This design was run with a modified .lib file in place of the original IHP SG13G2 PDK's. Gate delays, capacitances and power were changed (see the excerpt below), so these are not the results of the original IHP SG13G2. The PDK's .lef, .gds and wire RC files are unchanged.

==> src/rtl/ara_vid_allocator.sv <==
// Vector-instruction ID allocator: grants free IDs, tracks per-PE running state,
// retires IDs when every target PE reports done, and reports the oldest running ID.
module ara_vid_allocator #(
  parameter  int unsigned NrLanes = 4,
  parameter  int unsigned NrVInsn = 8,
  localparam int unsigned NrPEs   = NrLanes + 4,
  localparam int unsigned IdW     = $clog2(NrVInsn)
) (
  input  logic                     clk_i,
  input  logic                     rst_ni,
  input  logic                     alloc_req_i,
  input  logic [NrPEs-1:0]         alloc_pe_mask_i,
  output logic                     alloc_gnt_o,
  output logic [IdW-1:0]           alloc_vid_o,
  input  logic [NrPEs*NrVInsn-1:0] pe_done_i,
  output logic [NrPEs*NrVInsn-1:0] pe_vinsn_running_o,
  output logic [NrVInsn-1:0]       vinsn_running_o,
  output logic [IdW:0]             num_running_o,
  output logic                     full_o,
  output logic                     idle_o,
  output logic                     oldest_valid_o,
  output logic [IdW-1:0]           oldest_vid_o,
  output logic                     error_o
);

  typedef logic [NrPEs-1:0][NrVInsn-1:0]   pe_map_t;
  typedef logic [NrVInsn-1:0][NrVInsn-1:0] age_t;

  pe_map_t r_pe_running, w_pe_running_d, w_pe_done;
  age_t    r_age, w_age_d, w_age_t;
  logic    r_error;

  logic [NrVInsn-1:0] w_vinsn_running;
  logic [IdW:0]       w_num_running;
  logic [IdW-1:0]     w_alloc_vid, w_oldest_vid;
  logic               w_full, w_idle, w_gnt, w_bad_done, w_oldest_valid;

  assign w_pe_done = pe_done_i;

  // NOTE: every variable written in an always_comb gets a default first, so no path
  // leaves it unassigned and no latch is inferred.
  always_comb begin
    w_vinsn_running = '0;
    w_num_running   = '0;
    for (int p = 0; p < int'(NrPEs); p++) w_vinsn_running |= r_pe_running[p];
    for (int v = 0; v < int'(NrVInsn); v++)
      w_num_running = w_num_running + {{IdW{1'b0}}, w_vinsn_running[v]};
  end

  assign w_full = &w_vinsn_running;
  assign w_idle = ~|w_vinsn_running;
  assign w_gnt  = alloc_req_i & ~w_full & (|alloc_pe_mask_i);

  // Lowest-index free ID; scanning downward lets the lowest hit win.
  always_comb begin
    w_alloc_vid = '0;
    for (int v = int'(NrVInsn) - 1; v >= 0; v--)
      if (!w_vinsn_running[v]) w_alloc_vid = IdW'(v);
  end

  // Row i of the transpose lists every ID j recorded as older than i.
  always_comb begin
    w_age_t = '0;
    for (int i = 0; i < int'(NrVInsn); i++)
      for (int j = 0; j < int'(NrVInsn); j++) w_age_t[i][j] = r_age[j][i];
  end

  always_comb begin
    w_oldest_valid = 1'b0;
    w_oldest_vid   = '0;
    for (int i = int'(NrVInsn) - 1; i >= 0; i--)
      if (w_vinsn_running[i] && !(|(w_vinsn_running & w_age_t[i]))) begin
        w_oldest_valid = 1'b1;
        w_oldest_vid   = IdW'(i);
      end
  end

  assign w_bad_done = |(w_pe_done & ~r_pe_running);

  // Dones clear first; a grant then overwrites the (free, hence empty) column of the new ID.
  always_comb begin
    w_pe_running_d = r_pe_running & ~w_pe_done;
    w_age_d        = r_age;
    if (w_gnt) begin
      for (int p = 0; p < int'(NrPEs); p++) w_pe_running_d[p][w_alloc_vid] = alloc_pe_mask_i[p];
      w_age_d[w_alloc_vid] = '0;
      for (int i = 0; i < int'(NrVInsn); i++) w_age_d[i][w_alloc_vid] = w_vinsn_running[i];
    end
  end

  // NOTE: sequential state uses non-blocking assignments so every register samples
  // pre-edge values regardless of statement order.
  always_ff @(posedge clk_i or negedge rst_ni) begin
    if (!rst_ni) begin
      r_pe_running <= '0;
      // NOTE: the age matrix is a small flop array and is cleared on reset so the
      // block leaves reset in a fully defined state; entries of free IDs are masked anyway.
      r_age        <= '0;
      r_error      <= 1'b0;
    end else begin
      r_pe_running <= w_pe_running_d;
      r_age        <= w_age_d;
      r_error      <= r_error | w_bad_done;
    end
  end

  assign alloc_gnt_o        = w_gnt;
  assign alloc_vid_o        = w_alloc_vid;
  assign pe_vinsn_running_o = r_pe_running;
  assign vinsn_running_o    = w_vinsn_running;
  assign num_running_o      = w_num_running;
  assign full_o             = w_full;
  assign idle_o             = w_idle;
  assign oldest_valid_o     = w_oldest_valid;
  assign oldest_vid_o       = w_oldest_vid;
  assign error_o            = r_error;

endmodule

==> config.mk <==
export PLATFORM = ihp-sg13g2
export DESIGN_NAME = ara_vid_allocator
export DESIGN_NICKNAME = d
export VERILOG_FILES = /design/src/rtl/ara_vid_allocator.sv
export SDC_FILE = /design/constraint.sdc
export NUM_CORES = 1
export LEC_CHECK = 0
export ABC_CLOCK_PERIOD_IN_PS = 2810
export BUFFER_PORTS_ARGS = -buffer_cell sg13g2_buf_2
export CORE_AREA = 18 18 154 184
export DETAILED_ROUTE_END_ITERATION = 6
export DIE_AREA = 0 0 172 202
export LIB_FILES = /design/modified/sg13g2_stdcell_typ_1p20V_25C.lib
export PLACE_DENSITY_LB_ADDON = 0.05
export SYNTH_ARGS = -nofsm -noshare
export SYNTH_HDL_FRONTEND = slang
export SYNTH_SLANG_ARGS = --single-unit
export TNS_END_PERCENT = 10
==> constraint.sdc <==
create_clock -name clk_i -period 2.81 [get_ports clk_i]
set_clock_uncertainty 0.1 [all_clocks]
set_input_delay 0.562 -clock clk_i [delete_from_list [all_inputs] [get_ports clk_i]]
set_output_delay 0.562 -clock clk_i [all_outputs]
set_load 0.01 [all_outputs]
==> ihp-sg13g2_excerpts/config.mk <==
# Excerpt of ihp-sg13g2/config.mk
# A value set with ?= is a default, which the design's own settings replace.
export DONT_USE_CELLS += \
sg13g2_lgcp_1 \
sg13g2_sighold \
sg13g2_slgcp_1 \
sg13g2_dfrbp_2
export MIN_ROUTING_LAYER    ?= Metal2
export MAX_ROUTING_LAYER    ?= Metal5
==> ihp-sg13g2_excerpts/tech.lef <==
# Excerpt of ihp-sg13g2/lef/sg13g2_tech.lef
LAYER Metal2
  TYPE ROUTING ;
  DIRECTION VERTICAL ;
  PITCH 0.48 ;
  WIDTH 0.20 ;
END Metal2
LAYER Metal3
  TYPE ROUTING ;
  DIRECTION HORIZONTAL ;
  PITCH 0.42 ;
  WIDTH 0.20 ;
END Metal3
LAYER Metal4
  TYPE ROUTING ;
  DIRECTION VERTICAL ;
  PITCH 0.48 ;
  WIDTH 0.20 ;
END Metal4
LAYER Metal5
  TYPE ROUTING ;
  DIRECTION HORIZONTAL ;
  PITCH 0.42 ;
  WIDTH 0.20 ;
END Metal5
# Excerpt of ihp-sg13g2/lef/sg13g2_stdcell.lef
SITE CoreSite
  CLASS CORE ;
  SIZE 0.48 BY 3.78 ;
END CoreSite
==> ihp-sg13g2_excerpts/setRC.tcl <==
# Excerpt of ihp-sg13g2/setRC.tcl
# Resistance in kohm and capacitance in pF, per um of wire. Final timing uses extracted values instead.
set_layer_rc -layer Metal2 -resistance 2.53519E-03 -capacitance 1.69121E-04
set_layer_rc -layer Metal3 -resistance 1.54329E-03 -capacitance 1.82832E-04
set_layer_rc -layer Metal4 -resistance 6.31424E-04 -capacitance 1.66454E-04
set_layer_rc -layer Metal5 -resistance 6.84051E-04 -capacitance 8.57431E-05
set_wire_rc -signal -resistance 2.07259E-03 -capacitance 1.73072E-04
set_wire_rc -clock -resistance 2.48603E-03 -capacitance 1.44812E-04
==> ihp-sg13g2_excerpts/modified/cells.lib <==
/* Modified .lib (not the original IHP SG13G2 values) */
/* An excerpt, not the whole library; the values are the modified ones that the flow read. It holds,
   for a selection of cell families, the type with the most total area after synthesis of run 1.
   Some cells of the worst setup path after synthesis of run 1 are included. Delay tables are given
   for some arcs of that path, cut to the rows and columns near its slews and loads. Further tables
   are examples, with their first few index points only. Everything else is left out. */
/* /design/modified/sg13g2_stdcell_typ_1p20V_25C.lib (modified) */
library (sg13g2_stdcell_typ_1p20V_25C) {
  delay_model : table_lookup;
  capacitive_load_unit (1,pf);
  leakage_power_unit : "1pW";
  time_unit : "1ns";
  voltage_unit : "1V";
  nom_voltage : 1.2;
  power_lut_template (POWER_7x7ds1) {
    variable_1 : input_transition_time;
    variable_2 : total_output_net_capacitance;
  }
  lu_table_template (TIMING_DELAY_7x7ds1) {
    variable_1 : input_net_transition;
    variable_2 : total_output_net_capacitance;
  }
  power_lut_template (passive_POWER_7x1ds1) {
    variable_1 : input_transition_time;
  }
  cell (sg13g2_a22oi_1) {
    area : 10.8486;
    cell_leakage_power : 176.359;
    pin (Y) {
      direction : "output";
      function : "!((A1*A2)+(B1*B2))";
      timing () {
        related_pin : "A1";
        timing_sense : negative_unate;
        timing_type : combinational;
        cell_rise (TIMING_DELAY_7x7ds1) {
          index_1 ("0.0186, 0.0966, 0.174");
          index_2 ("0.001, 0.0234");
          values ( \
            "0.0584013, 0.200394", \
            "0.0885902, 0.236364", \
            "0.106543, 0.266305" \
          );
        }
      }
      internal_power () {
        related_pin : "B2";
        rise_power (POWER_7x7ds1) {
          index_1 ("0.0186, 0.0966");
          index_2 ("0.001, 0.0234");
          values ( \
            "0.00245076, 0.00268218", \
            "0.00219997, 0.00246803" \
          );
        }
      }
    }
    pin (A1) {
      direction : "input";
      capacitance : 0.00328983;
      rise_capacitance : 0.0032654;
      fall_capacitance : 0.00331425;
    }
    pin (A2) {
      direction : "input";
      capacitance : 0.00328143;
      rise_capacitance : 0.00333588;
      fall_capacitance : 0.00322699;
    }
    pin (B1) {
      direction : "input";
      capacitance : 0.00322014;
      rise_capacitance : 0.00336555;
      fall_capacitance : 0.00307474;
    }
    pin (B2) {
      direction : "input";
      capacitance : 0.00319631;
      rise_capacitance : 0.00326352;
      fall_capacitance : 0.00312912;
    }
  }
  cell (sg13g2_and2_1) {
    area : 9.072;
    cell_leakage_power : 119.721;
    pin (X) {
      direction : "output";
      function : "(A*B)";
      timing () {
        related_pin : "A";
        timing_sense : positive_unate;
        timing_type : combinational;
        cell_rise (TIMING_DELAY_7x7ds1) {
          index_1 ("0.0186, 0.0966, 0.174");
          index_2 ("0.001, 0.0234");
          values ( \
            "0.0629826, 0.128328", \
            "0.0935628, 0.159833", \
            "0.11363, 0.180685" \
          );
        }
      }
    }
    pin (A) {
      direction : "input";
      capacitance : 0.00266969;
      rise_capacitance : 0.00267159;
      fall_capacitance : 0.00266778;
    }
    pin (B) {
      direction : "input";
      capacitance : 0.00266293;
      rise_capacitance : 0.00271897;
      fall_capacitance : 0.00260688;
    }
  }
  cell (sg13g2_buf_2) {
    area : 9.072;
    cell_leakage_power : 179.73;
    pin (X) {
      direction : "output";
      function : "A";
    }
    pin (A) {
      direction : "input";
      capacitance : 0.00309073;
      rise_capacitance : 0.00314234;
      fall_capacitance : 0.00303911;
    }
  }
  cell (sg13g2_buf_4) {
    area : 14.5152;
    pin (X) {
      direction : "output";
      function : "A";
      timing () {
        related_pin : "A";
        timing_sense : positive_unate;
        timing_type : combinational;
        cell_fall (TIMING_DELAY_7x7ds1) {
          index_1 ("0.0966, 0.174");
          index_2 ("0.001, 0.0936, 0.156");
          values ( \
            "0.120813, 0.199717, 0.242756", \
            "0.150675, 0.232103, 0.275104" \
          );
        }
      }
    }
    pin (A) {
      direction : "input";
      capacitance : 0.00436854;
      rise_capacitance : 0.00455386;
      fall_capacitance : 0.00418323;
    }
  }
  cell (sg13g2_dfrbpq_1) {
    area : 48.9888;
    cell_leakage_power : 382.887;
    pin (Q) {
      direction : "output";
      function : "IQ";
      timing () {
        related_pin : "CLK";
        timing_sense : non_unate;
        timing_type : rising_edge;
        cell_fall (TIMING_DELAY_7x7ds1) {
          index_1 ("0.0186, 0.0966");
          index_2 ("0.001, 0.0234");
          values ( \
            "0.149656, 0.202844", \
            "0.186137, 0.239447" \
          );
        }
      }
    }
    pin (CLK) {
      direction : "input";
      capacitance : 0.00324053;
      rise_capacitance : 0.00347414;
      fall_capacitance : 0.00296797;
      internal_power () {
        rise_power (passive_POWER_7x1ds1) {
          index_1 ("0.0186, 0.0966");
          values ( \
            "0.00894791, 0.00863501" \
          );
        }
      }
    }
    pin (D) {
      direction : "input";
      capacitance : 0.00166096;
      rise_capacitance : 0.00164915;
      fall_capacitance : 0.00167277;
    }
    pin (RESET_B) {
      direction : "input";
      capacitance : 0.00595139;
      rise_capacitance : 0.00596301;
      fall_capacitance : 0.0059417;
    }
    ff (IQ,IQN) {
      clear : "RESET_B'";
      clocked_on : "CLK";
      next_state : "D";
    }
  }
  cell (sg13g2_inv_1) {
    area : 5.4432;
    cell_leakage_power : 76.2339;
    pin (Y) {
      direction : "output";
      function : "!(A)";
      timing () {
        related_pin : "A";
        timing_sense : negative_unate;
        timing_type : combinational;
        cell_rise (TIMING_DELAY_7x7ds1) {
          index_1 ("0.0186, 0.0966");
          index_2 ("0.001, 0.0234, 0.039");
          values ( \
            "0.0283793, 0.117158, 0.176829", \
            "0.0549701, 0.175783, 0.237832" \
          );
        }
      }
      internal_power () {
        related_pin : "A";
        rise_power (POWER_7x7ds1) {
          index_1 ("0.0186, 0.0966, 0.174");
          index_2 ("0.001, 0.0234");
          values ( \
            "0.00154874, 0.00199158", \
            "0.00154828, 0.00174507", \
            "0.00173543, 0.00168825" \
          );
        }
      }
    }
    pin (A) {
      direction : "input";
      capacitance : 0.00387106;
      rise_capacitance : 0.00394092;
      fall_capacitance : 0.00380121;
    }
  }
  cell (sg13g2_mux2_1) {
    area : 18.144;
    cell_leakage_power : 367.045;
    pin (X) {
      direction : "output";
      function : "(!S*A0)+(S*A1)";
      timing () {
        related_pin : "A0";
        timing_sense : positive_unate;
        timing_type : combinational;
        cell_rise (TIMING_DELAY_7x7ds1) {
          index_1 ("0.0186, 0.0966");
          index_2 ("0.001, 0.0234");
          values ( \
            "0.0777625, 0.147273", \
            "0.112718, 0.182556" \
          );
        }
      }
    }
    pin (A0) {
      direction : "input";
      capacitance : 0.00339227;
      rise_capacitance : 0.00344407;
      fall_capacitance : 0.00334046;
    }
    pin (A1) {
      direction : "input";
      capacitance : 0.00351922;
      rise_capacitance : 0.00357082;
      fall_capacitance : 0.00346763;
    }
    pin (S) {
      direction : "input";
      capacitance : 0.00616138;
      rise_capacitance : 0.00621784;
      fall_capacitance : 0.00610492;
    }
  }
  cell (sg13g2_nand2b_1) {
    area : 9.072;
    cell_leakage_power : 129.904;
    pin (Y) {
      direction : "output";
      function : "!(!A_N*B)";
    }
    pin (A_N) {
      direction : "input";
      capacitance : 0.0027803;
      rise_capacitance : 0.0028174;
      fall_capacitance : 0.0027432;
    }
    pin (B) {
      direction : "input";
      capacitance : 0.00375146;
      rise_capacitance : 0.0038982;
      fall_capacitance : 0.00360473;
    }
  }
  cell (sg13g2_nand4_1) {
    area : 10.8864;
    pin (Y) {
      direction : "output";
      function : "!(A*B*C*D)";
      timing () {
        related_pin : "B";
        timing_sense : negative_unate;
        timing_type : combinational;
        cell_fall (TIMING_DELAY_7x7ds1) {
          index_1 ("0.0186, 0.0966, 0.174");
          index_2 ("0.001, 0.0234");
          values ( \
            "0.089029, 0.311497", \
            "0.121381, 0.351531", \
            "0.14442, 0.389494" \
          );
        }
      }
    }
    pin (A) {
      direction : "input";
      capacitance : 0.00356008;
      rise_capacitance : 0.00359906;
      fall_capacitance : 0.00352108;
    }
    pin (B) {
      direction : "input";
      capacitance : 0.00373282;
      rise_capacitance : 0.00385266;
      fall_capacitance : 0.00361298;
    }
    pin (C) {
      direction : "input";
      capacitance : 0.00375605;
      rise_capacitance : 0.00389164;
      fall_capacitance : 0.00362045;
    }
    pin (D) {
      direction : "input";
      capacitance : 0.00371918;
      rise_capacitance : 0.00387037;
      fall_capacitance : 0.003568;
    }
  }
  cell (sg13g2_nor2_1) {
    area : 7.2576;
    cell_leakage_power : 100.337;
    pin (Y) {
      direction : "output";
      function : "!(A+B)";
    }
    pin (A) {
      direction : "input";
      capacitance : 0.00328393;
      rise_capacitance : 0.00325315;
      fall_capacitance : 0.00331471;
    }
    pin (B) {
      direction : "input";
      capacitance : 0.00315258;
      rise_capacitance : 0.00323219;
      fall_capacitance : 0.00307297;
    }
  }
  cell (sg13g2_nor3_1) {
    area : 9.072;
    pin (Y) {
      direction : "output";
      function : "!(A+B+C)";
      timing () {
        related_pin : "C";
        timing_sense : negative_unate;
        timing_type : combinational;
        cell_fall (TIMING_DELAY_7x7ds1) {
          index_1 ("0.174, 0.3294, 0.6408");
          index_2 ("0.001, 0.0234, 0.039");
          values ( \
            "0.0909117, 0.233756, 0.298441", \
            "0.114301, 0.311448, 0.395013", \
            "0.14307, 0.424329, 0.538569" \
          );
        }
      }
    }
    pin (A) {
      direction : "input";
      capacitance : 0.00325186;
      rise_capacitance : 0.00320774;
      fall_capacitance : 0.00329597;
    }
    pin (B) {
      direction : "input";
      capacitance : 0.00326404;
      rise_capacitance : 0.00325366;
      fall_capacitance : 0.00327443;
    }
    pin (C) {
      direction : "input";
      capacitance : 0.00313066;
      rise_capacitance : 0.00321427;
      fall_capacitance : 0.00304705;
    }
  }
  cell (sg13g2_o21ai_1) {
    area : 9.072;
    cell_leakage_power : 122.841;
    pin (Y) {
      direction : "output";
      function : "!((A1+A2)*B1)";
      timing () {
        related_pin : "A1";
        timing_sense : negative_unate;
        timing_type : combinational;
        cell_rise (TIMING_DELAY_7x7ds1) {
          index_1 ("0.0186, 0.0966");
          index_2 ("0.001, 0.0234");
          values ( \
            "0.112962, 0.37793", \
            "0.161139, 0.432694" \
          );
        }
      }
    }
    pin (A1) {
      direction : "input";
      capacitance : 0.00458531;
      rise_capacitance : 0.00471128;
      fall_capacitance : 0.00445933;
    }
    pin (A2) {
      direction : "input";
      capacitance : 0.00454322;
      rise_capacitance : 0.00479745;
      fall_capacitance : 0.00428898;
    }
    pin (B1) {
      direction : "input";
      capacitance : 0.0043651;
      rise_capacitance : 0.00448748;
      fall_capacitance : 0.00424271;
    }
  }
  cell (sg13g2_or4_1) {
    area : 14.5152;
    cell_leakage_power : 120.386;
    pin (X) {
      direction : "output";
      function : "(A+B+C+D)";
      timing () {
        related_pin : "A";
        timing_sense : positive_unate;
        timing_type : combinational;
        cell_rise (TIMING_DELAY_7x7ds1) {
          index_1 ("0.0186, 0.0966");
          index_2 ("0.001, 0.0234");
          values ( \
            "0.101325, 0.205787", \
            "0.165945, 0.270177" \
          );
        }
      }
    }
    pin (A) {
      direction : "input";
      capacitance : 0.00274312;
      rise_capacitance : 0.00275708;
      fall_capacitance : 0.00272916;
    }
    pin (B) {
      direction : "input";
      capacitance : 0.00264698;
      rise_capacitance : 0.00268419;
      fall_capacitance : 0.00260978;
    }
    pin (C) {
      direction : "input";
      capacitance : 0.00261225;
      rise_capacitance : 0.00266629;
      fall_capacitance : 0.00255823;
    }
    pin (D) {
      direction : "input";
      capacitance : 0.00252523;
      rise_capacitance : 0.00263576;
      fall_capacitance : 0.00241469;
    }
  }
  cell (sg13g2_xnor2_1) {
    area : 14.5152;
    cell_leakage_power : 231.773;
    pin (Y) {
      direction : "output";
      function : "!(A^B)";
      timing () {
        related_pin : "B";
        timing_sense : non_unate;
        timing_type : combinational;
        cell_rise (TIMING_DELAY_7x7ds1) {
          index_1 ("0.0186, 0.0966, 0.174");
          index_2 ("0.001, 0.0234, 0.039");
          values ( \
            "0.0645818, 0.246888, 0.370219", \
            "0.103352, 0.296226, 0.419954", \
            "0.127666, 0.343181, 0.468237" \
          );
        }
      }
    }
    pin (A) {
      direction : "input";
      capacitance : 0.00685858;
      rise_capacitance : 0.00689908;
      fall_capacitance : 0.00681809;
    }
    pin (B) {
      direction : "input";
      capacitance : 0.00620774;
      rise_capacitance : 0.00623372;
      fall_capacitance : 0.00618175;
    }
  }
}
The following results are with the modified .lib, not the original.
The excerpt's cells in the synthesized netlist of run 1:

Instances and area
* dfrbpq_1: number 129, area of all instances 6319.6 µm²
* a22oi_1: number 72, area of all instances 781.1 µm²
* inv_1: number 91, area of all instances 495.3 µm²
* o21ai_1: number 41, area of all instances 372.0 µm²
* nand2b_1: number 37, area of all instances 335.7 µm²
* nor2_1: number 44, area of all instances 319.3 µm²
* nand4_1: number 21, area of all instances 228.6 µm²
* buf_2: number 20, area of all instances 181.4 µm²
* and2_1: number 18, area of all instances 163.3 µm²
* nor3_1: number 18, area of all instances 163.3 µm²
* xnor2_1: number 10, area of all instances 145.2 µm²
* buf_4: number 6, area of all instances 87.1 µm²
* mux2_1: number 3, area of all instances 54.4 µm²
* or4_1: number 1, area of all instances 14.5 µm²
* other types (19): number 212, area of all instances 2278.9 µm²
* total: number 723, area of all instances 11939.7 µm²

Slew, load and delay along the worst setup path after synthesis of run 1:

Ideal clock, no wire load.

* path kind: flip-flop to output port
* launch clock arrival: 0.0000 ns

Arcs
* dfrbpq_1: timing arc CLK -> Q, edges rise -> fall, input slew 0.0000 ns, output load 0.0171 pF, cell delay 0.1791 ns, output arrival 0.1791 ns
* nor4_1: timing arc A -> Y, edges fall -> rise, input slew 0.0587 ns, output load 0.0145 pF, cell delay 0.4410 ns, output arrival 0.6201 ns
* nand2_2: timing arc B -> Y, edges rise -> fall, input slew 0.4569 ns, output load 0.0120 pF, cell delay 0.1775 ns, output arrival 0.7976 ns
* buf_4: timing arc A -> X, edges fall -> fall, input slew 0.1358 ns, output load 0.0414 pF, cell delay 0.1710 ns, output arrival 0.9686 ns
* xnor2_1: timing arc B -> Y, edges fall -> rise, input slew 0.0596 ns, output load 0.0172 pF, cell delay 0.2205 ns, output arrival 1.1891 ns
* nor3_1: timing arc C -> Y, edges rise -> fall, input slew 0.2370 ns, output load 0.0045 pF, cell delay 0.1258 ns, output arrival 1.3149 ns
* o21ai_1: timing arc A1 -> Y, edges fall -> rise, input slew 0.0927 ns, output load 0.0038 pF, cell delay 0.1933 ns, output arrival 1.5082 ns
* nand4_1: timing arc B -> Y, edges rise -> fall, input slew 0.1428 ns, output load 0.0065 pF, cell delay 0.1942 ns, output arrival 1.7024 ns
* nor2_1: timing arc A -> Y, edges fall -> rise, input slew 0.1508 ns, output load 0.0062 pF, cell delay 0.1661 ns, output arrival 1.8686 ns
* xnor2_1: timing arc B -> Y, edges rise -> rise, input slew 0.1263 ns, output load 0.0100 pF, cell delay 0.1937 ns, output arrival 2.0622 ns

* data arrival time: 2.0622 ns
* data required time: 2.1480 ns
* slack: 0.0858 ns

The following results are with the modified .lib, not the original.
==> results of run 1 <==
## per-stage QoR
step	power [W]	area, sq um
after global placement	0.00711	14200
after detailed placement	0.00717	14200
final	0.0105	16200
after global routing	0.0110	16200
after floorplan	0.00536	11900
after CTS	0.0102	16000
## metal layers
metal	track usage [%]	part of all wire, %	vias up	routed length, um
Metal1	-	-	3270	-
Metal2	32.3	49	3392	17100
Metal3	20.5	44	322	15200
Metal4	1.09	6.8	0	2370
Metal5	0	0	-	0
## layout by cell type, fill, tap and decap left out, types with 4 or more instances in the layout
cell type	instances
and2_1	12
nor4_1	9
a21oi_1	14
buf_16	16
nand2_2	9
inv_1	90
buf_8	40
a22oi_1	72
and2_2	6
nand2_1	31
a21o_1	47
nor2b_1	32
a221oi_1	9
nor2_2	7
dfrbpq_2	7
nor3_1	16
nor3_2	7
xnor2_1	10
nor4_2	16
nand3_1	7
nand2b_1	37
buf_4	13
o21ai_1	41
dfrbpq_1	122
and4_1	4
buf_2	190
nand4_1	21
nor2_1	40
buf_1	121
## final cells by class
class / count / share of cell area [%]
inverter: 95 / 3.39
multi-input combinational: 455 / 29.9
clock buffer: 50 / 9.36
timing repair buffer: 330 / 18.2
sequential: 129 / 39.2
## worst max-delay path: stages, from the launching register on
cell and delay [ns]:
dfrbpq_2 0.19, nor4_2 0.29, and2_2 0.21, xnor2_1 0.22, xnor2_1 0.38, mux2_1 0.19, nand4_1 0.22, nor2_2 0.16
xnor2_1 0.15, buf_2 0.14
## logic make-up (layout without fill, tap and decap cells)
logic type | Yosys count | count (layout) | synth area share (%)
buffers and inverters | 139 | 475 | 8.13
and+or+nand+nor | 256 | 256 | 20.2
muxes | 3 | 3 | 0.456
AOI/OAI and AO/OA | 186 | 186 | 17.1
DFF | 129 | 129 | 52.9
xor gates and xnor gates | 10 | 10 | 1.22
## where the power goes
part | switching (W) | internal (W)
combinational | 0.00279 | 0.00203
sequential | 0.000259 | 0.00263
clock | 0.000760 | 0.00201
total | 0.00381 | 0.00667
## sequential cells by signal (all words and copies together) (netlist names)
name / count
r_age: 64
error_o: 1
pe_vinsn_running_o: 64
## worst max-delay path by stage
stage / endpoint / startpoint / slack, ns
4_1_cts: num_running_o[1] / pe_vinsn_running_o[43]$_DFF_PN0_ / -0.43
2_1_floorplan: num_running_o[1] / pe_vinsn_running_o[21]$_DFF_PN0_ / 0.09
3_5_place_dp: num_running_o[1] / pe_vinsn_running_o[53]$_DFF_PN0_ / -0.12
3_3_place_gp: num_running_o[1] / pe_vinsn_running_o[61]$_DFF_PN0_ / -0.11
6_report: num_running_o[1] / pe_vinsn_running_o[51]$_DFF_PN0_ / -0.49
5_1_grt: num_running_o[1] / pe_vinsn_running_o[51]$_DFF_PN0_ / -0.71
## timing repair
action,4_1_cts,5_1_grt
gates resized for setup,29,32
hold buffers,0,0
setup buffers,10,13
setup endpoints to repair,17,67
pin swaps,18,31
==> run summary, run 1 <==
The flow ran to the end, but the final reports show violations. The final reports fail on max-fanout violations, negative setup slack. In this run the cell area of the synthesized design comes to 11900 sq um. The pre-antenna-repair detailed-routing pass consisted of 5 iterations. Measured in cells, the most critical reg-to-reg path has a length of 13.

The reg2reg setup slack came out at 0.14 ns. The worst-case IR drop observed on VDD is 0.0155 V. Tap insertion was completed with 0 tapcells. Entering global routing, the biggest net connects 17 pins. Buffers inserted during clock tree synthesis total 49. Most common cell in the synthesized netlist: dfrbpq_1.

The final-layout setup total negative slack came out at -3.16 ns. The iteration-0 DRC count of the detailed router was 596. After detailed routing, the number of remaining DRC violations is 0. For this run, the number of standard cells in the final layout without fillers is 1059. The number of antenna violations at the first check in global routing is 0, and the overall routing resource usage is 13.2%. The number of placed instances, taps included, is 987. The final RePlAce weighted congestion came out at 0.623. The worst register-to-register path begins at pe_vinsn_running_o[45]$_DFF_PN0_. The worst setup slack after layout was -0.493 ns; the minimum clock period after layout was 3.30 ns. The worst setup path is launched from a flip-flop. The fraction of final layout cells with drive strength greater than 1 was 30.1%.

The tools report the placement row count as 43. The worst flop-to-flop path endpoint was r_age[57]$_DFFE_PN0P_. Number of maximum-capacitance violations: 0.

The tree built by TritonCTS fans out to 129 sinks. Sorting the synthesized cells by how often they occur yields dfrbpq_1 (129), inv_1 (91), a22oi_1 (72). After legalization and detailed placement, the total HPWL measured 27200 um.

The number of global-route vias before repair came out at 7013. After detailed routing, the average wire length per cell comes to 32.7 um. The initial utilization of the core area, before any placement, comes to 54.3%. The worst pin sits at a relative slew slack of 75.2%. The tools report the count of endpoints failing hold in the final timing report as 0. After detailed routing, the number of vias per cell comes to 6.59. The analysis attributes to cell leakage a power of 585 nW. Clock tree synthesis selected as its root buffer the cell buf_8. The worst setup path is captured at an output pin. The tools report the end point of the most critical hold path as r_age[36]$_DFFE_PN0P_. The logs give 0 for the count of nets left with antenna violations after detail routing and 162 for the number of top-level pins.

The die covers 34700 sq um. The final count of pins violating max slew is 0, and the number of diodes added for antenna fixing is 0. At the pin with the least slew margin, the transition time is 0.621 ns. When the netlist entered floorplanning its net count stood at 798.

For the global-route wire length before repair, the log shows 51100 um. The critical path is of the reg2out type. The largest buffer count on any clock path came out at 3. The number of vias after detailed routing came out at 6984. The filler cell count in the final layout is 1005, and the floorplan core area is 22000 sq um.

Hold is met by 0.167 ns. The data arrival at the endpoint of the critical path came out at 2.64 ns. The number of max-fanout violations in the final report is 1. Most used flip-flop cell after synthesis: dfrbpq_1. Once layout is complete, the utilization of the core stands at 73.5%. The final count of negative-setup-slack endpoints came out at 11.

In the post-synthesis netlist, the biggest area contributors are dfrbpq_1 (53%), a22oi_1 (6.5%), a21o_1 (5.0%), inv_1 (4.1%), o21ai_1 (3.1%). The tools report the number of cells produced by synthesis as 723. At the end of the flow, the number of nets in the layout was 1135.

After clock tree synthesis, the clock-pin slew on the worst setup and hold paths is 0.03 ns. After synthesis, the largest area contributor takes up 52.9% of total cell area. The required time of the worst setup path is 2.15 ns. Relative to the synthesized area, the layout overhead comes to 35.4%.

The most area-hungry cell type in the Yosys netlist is dfrbpq_1. The floorplan step set the die height to 202 um. Prior to clock tree synthesis, the placed netlist has a worst setup slack of -0.123 ns. The mean post-synth cell area was 16.5 sq um.

Timing would allow up to 303 MHz. The final clock period utilization by the worst path is 118%, and the total of buffers placed on input and output ports is 161. Registers take 6330 sq um.

From left edge to right edge, the die measures 172 um. The hold path startpoint was r_age[36]$_DFFE_PN0P_. For the Yosys warning count, the log shows 1. Count of distinct cell types in the synthesized netlist: 33.

The worst hold path stage count was 1. The footprint of the multi-input gates came out at 4830 sq um. In this run the number of H-tree levels came out at 5. Setup repair after global routing could not meet its margin everywhere. For this design the ratio of total power to cell area is 648 nW/um^2. The wire length after detailed routing is 34600 um. The flop and latch count out of synthesis came out at 129. TritonCTS built the clock tree. For this run the aggregate overflow at the end of global routing stands at 0.

The run gives 52.9% as the portion of the post-synthesis area used by sequential elements. Type of the tightest min-delay check: reg2reg. The maximum fanout encountered on the critical timing path works out to 4. Clock latency on the worst-skew pair, taken at its later pin, is 0.48 ns.
Power figures use the tool's default switching activity.
==> run 2: changes to the inputs <==
--- a/config.mk
+++ b/config.mk
@@ -5,6 +5,7 @@
 export SDC_FILE = /design/constraint.sdc
 export NUM_CORES = 1
 export LEC_CHECK = 0
+export ABC_AREA = 1
 export ABC_CLOCK_PERIOD_IN_PS = 2810
 export BUFFER_PORTS_ARGS = -buffer_cell sg13g2_buf_2
 export CORE_AREA = 18 18 154 184
The following results are with the modified .lib, not the original.
==> run 2 against run 1 <==
  * The flow still finishes with violations (max-fanout violations, negative setup slack)
  * Utilization increased by 3.6 points
  * Critical path depth increased by 11
  * Sequential share of layout area decreased by 1.8 points
  * Synthesized cell count increased by 9.4%
  * Final cell count increased by 14%
  * Global-route usage increased by 0.55 points
==> run summary, run 2 <==
The run finished, with violations left. Failing checks: max-fanout violations, negative setup slack (unchanged). The portion of synthesized cell area occupied by the leading cell type was 53.1% (was 52.9%); the worst hold path stage count was 2 (was 1). The leading cell type in the layout, fill and taps excluded was buf_2 (unchanged).

The number of nets in the synthesized netlist came out at 866 (was 798). The final clock period utilization by the worst path is 136% (was 118%), and the total die area is 34700 sq um (unchanged). The maximum fanout encountered on the critical timing path works out to 3 (was 4).

The number of cells traversed by the worst register-to-register path came out at 24 (was 13). The area added between synthesis and finish works out to 42.5% (was 35.4%). Cell types with the largest area share after synthesis: dfrbpq_1 (53%), nand2_1 (8.1%), o21ai_1 (6.7%), inv_1 (5.8%), nor2_1 (4.1%) (was dfrbpq_1 (53%), a22oi_1 (6.5%), a21o_1 (5.0%), inv_1 (4.1%), o21ai_1 (3.1%)). For the first-pass iteration count of the detailed router, the log shows 5 (unchanged). The post-cts hold buffer count was 0 (unchanged).

The number of cells produced by synthesis is 791 (was 723). The slew of the pin with the lowest slew margin works out to 0.545 ns (was 0.621 ns). The clock-pin slew on the worst setup and hold paths is 0.03 ns (about the same), and the number of maximum-capacitance violations is 0 (unchanged). The tools report the number of tap cells inserted as 0 (unchanged). The area of the mapped netlist is 11900 sq um (about the same). The tools report the largest buffer count on any clock path as 3 (unchanged). Most used flip-flop cell after synthesis: dfrbpq_1 (unchanged). The HPWL after detailed placement was 28600 um (was 27200 um). The type of the setup path with the least slack was reg2out (unchanged). The run gives 1283 (was 1135) as the net count reported at finish. The logs give -24.85 ns (was -3.16 ns) for the final-layout setup total negative slack and 0.49 ns (was 0.48 ns) for the clock latency reported for the late side of the worst-skew pair. The floorplan core area is 22000 sq um (unchanged). For the number of sinks handled by clock tree synthesis, the log shows 129 (unchanged).

Startpoint type of the worst setup path: a flip-flop (unchanged). The required time of the worst setup path was 2.15 ns (about the same); the wire length after detailed routing was 36400 um (was 34600 um). The fraction of final layout cells with drive strength greater than 1 is 29.8% (was 30.1%), and the remaining global-route overflow is 0 (unchanged).

The maximum number of pins on one net before global-route repair is 17 (unchanged), and the global-route wire length before repair is 52800 um (was 51100 um). The count of endpoints failing hold in the final timing report is 0 (unchanged). The chip width is 172 um (unchanged). The DRC violation count after routing came out at 0 (unchanged). For the final cell count without fillers, the log shows 1211 (was 1059).

Worst-case setup slack after placement: -0.533 ns (was -0.123 ns). The most common cell in the synthesized netlist was nand2_1 (was dfrbpq_1). The portion of the post-synthesis area used by sequential elements was 53.1% (was 52.9%); the number of global-route vias before repair was 7316 (was 7013). The run gives 1130 (was 987) as the number of instances in the placed design. For the count of H-tree levels built during CTS, the log shows 5 (unchanged). TritonCTS built the clock tree. Setup repair after global routing could not meet its margin everywhere. The total of buffers placed on input and output ports was 161 (unchanged); the data arrival at the endpoint of the critical path was 3.15 ns (was 2.64 ns). Final count of pins violating max slew: 0 (unchanged).

Commonest cells in the netlist: nand2_1 (132), dfrbpq_1 (129), inv_1 (127) (was dfrbpq_1 (129), inv_1 (91), a22oi_1 (72)). The tools report the startpoint of the lowest-slack register-to-register path as pe_vinsn_running_o[59]$_DFF_PN0_ (was pe_vinsn_running_o[45]$_DFF_PN0_). The Yosys warning count was 1 (unchanged). The tools report the worst flop-to-flop path endpoint as pe_vinsn_running_o[12]$_DFF_PN0_ (was r_age[57]$_DFFE_PN0P_). The flop and latch count out of synthesis is 129 (unchanged), and the number of diodes added for antenna fixing is 0 (unchanged).

The tools report the worst slew slack as a fraction of its limit as 78.3% (was 75.2%). The highest achievable clock rate was 263 MHz (was 303 MHz). Mean post-synth cell area: 15.0 sq um (was 16.5 sq um). The number of antenna violations at the first check in global routing came out at 0 (unchanged). The run gives 77.1% (was 73.5%) as the share of the core filled with cells. The count of distinct cell types in the synthesized netlist came out at 31 (was 33). The tools report the type of destination of the critical path as an output pin (unchanged).

The minimum clock period after layout works out to 3.81 ns (was 3.30 ns). The logs give 13.7% (was 13.2%) for the overall routing resource usage and 0 (unchanged) for the count of nets left with antenna violations after detail routing. The tools report the number of max-fanout violations in the final report as 1 (unchanged). Leading cell types in the layout, fill and taps excluded: buf_2 (190), buf_1 (183), inv_1 (125) (was buf_2 (190), dfrbpq_1 (122), buf_1 (121)). The root cell of the clock tree is buf_8 (unchanged).

The detailed-route vias per instance was 6.13 (was 6.59). Hold path startpoint: pe_done_i[35] (was r_age[36]$_DFFE_PN0P_). The most area-hungry cell type in the Yosys netlist is dfrbpq_1 (unchanged).

The run gives -0.999 ns (was -0.493 ns) as the worst setup slack after layout. The die outline height is 202 um (unchanged), and the final RePlAce weighted congestion is 0.627 (was 0.623). The placement row count is 43 (unchanged). The final count of negative-setup-slack endpoints was 118 (was 11); the number of buffers added by the clock tree synthesis step was 49 (unchanged). The end point of the most critical hold path was pe_vinsn_running_o[35]$_DFF_PN0_ (was r_age[36]$_DFFE_PN0P_). The number of vias after detailed routing is 7422 (was 6984).

The type of the tightest min-delay check was in2reg (was reg2reg). The number of top-level pins came out at 162 (unchanged). The starting density of the core was 54.1% (was 54.3%); the wire length per cell was 30.1 um (was 32.7 um).

The iteration-0 DRC count of the detailed router is 505 (was 596), and the reg2reg setup slack is -0.35 ns (was 0.14 ns).
==> run 2: area by class of cell <==
cell class / count / area (sq um)
sequential: 129 / 6340
fill: 964 / 5050
multi-input combinational: 493 / 4670
timing repair buffer: 396 / 3590
clock buffer: 54 / 1540
inverter: 139 / 822
==> run 2: repair_timing <==
action,CTS,global route
resized for setup,28,60
setup buffers,7,21
endpoints found under the setup margin,63,128
hold endpoints to repair,0,0
pin swaps,13,20
cloned,0,0
==> run 2: per-stage QoR <==
stage	hold slack, ns	area, sq um
final	0.166	17000
after floorplan	0.187	11900
after global placement	0.201	14800
after CTS	0.150	16500
after global routing	0.142	17000
after detailed placement	0.204	14800
==> run 2: critical path, stage by stage, from the launching register on <==
cell	delay, ns
dfrbpq_2	0.19
nor4_2	0.25
buf_2	0.20
nand2_2	0.12
buf_8	0.14
nand2_2	0.04
nand2_2	0.08
a21oi_2	0.14
nand2_2	0.11
nand2_2	0.07
nand2_2	0.08
nand3_1	0.09
nand3_1	0.22
buf_1	0.15
nand3_1	0.07
nand3_1	0.16
a21oi_2	0.16
a21oi_2	0.08
nand2_1	0.06
and2_1	0.10
buf_2	0.12
==> run 2: worst max-delay path by stage <==
stage | endpoint | cells after the start | startpoint
floorplan | num_running_o[1] | 22 | pe_vinsn_running_o[55]$_DFF_PN0_
global placement | num_running_o[1] | 20 | pe_vinsn_running_o[59]$_DFF_PN0_
detailed placement | num_running_o[1] | 20 | pe_vinsn_running_o[59]$_DFF_PN0_
CTS | num_running_o[1] | 20 | pe_vinsn_running_o[35]$_DFF_PN0_
global route | num_running_o[2] | 19 | pe_vinsn_running_o[59]$_DFF_PN0_
finish | num_running_o[2] | 20 | pe_vinsn_running_o[59]$_DFF_PN0_
==> run 2: routing by layer <==
layer	vias to the layer above	routed length [um]	part of all wire, %	track usage, %
Metal3	418	15100	42	20.8
Metal5	-	50	0.14	0
Metal1	3528	-	-	-
Metal4	10	3310	9.1	1.23
Metal2	3466	17900	49	34.2
==> run 2: cells by family (layout without fill, tap and decap cells) <==
group	after synthesis	count (layout)	share of synthesized area, %
compound gates	177	177	15.2
xor+xnor	3	3	0.366
buf+inv	169	589	9.13
flops	129	129	53.1
simple gates	313	313	22.2
Power of run 2 is not shown: default switching activity piles up to over one toggle a cycle in this logic, so the estimate is an artifact.
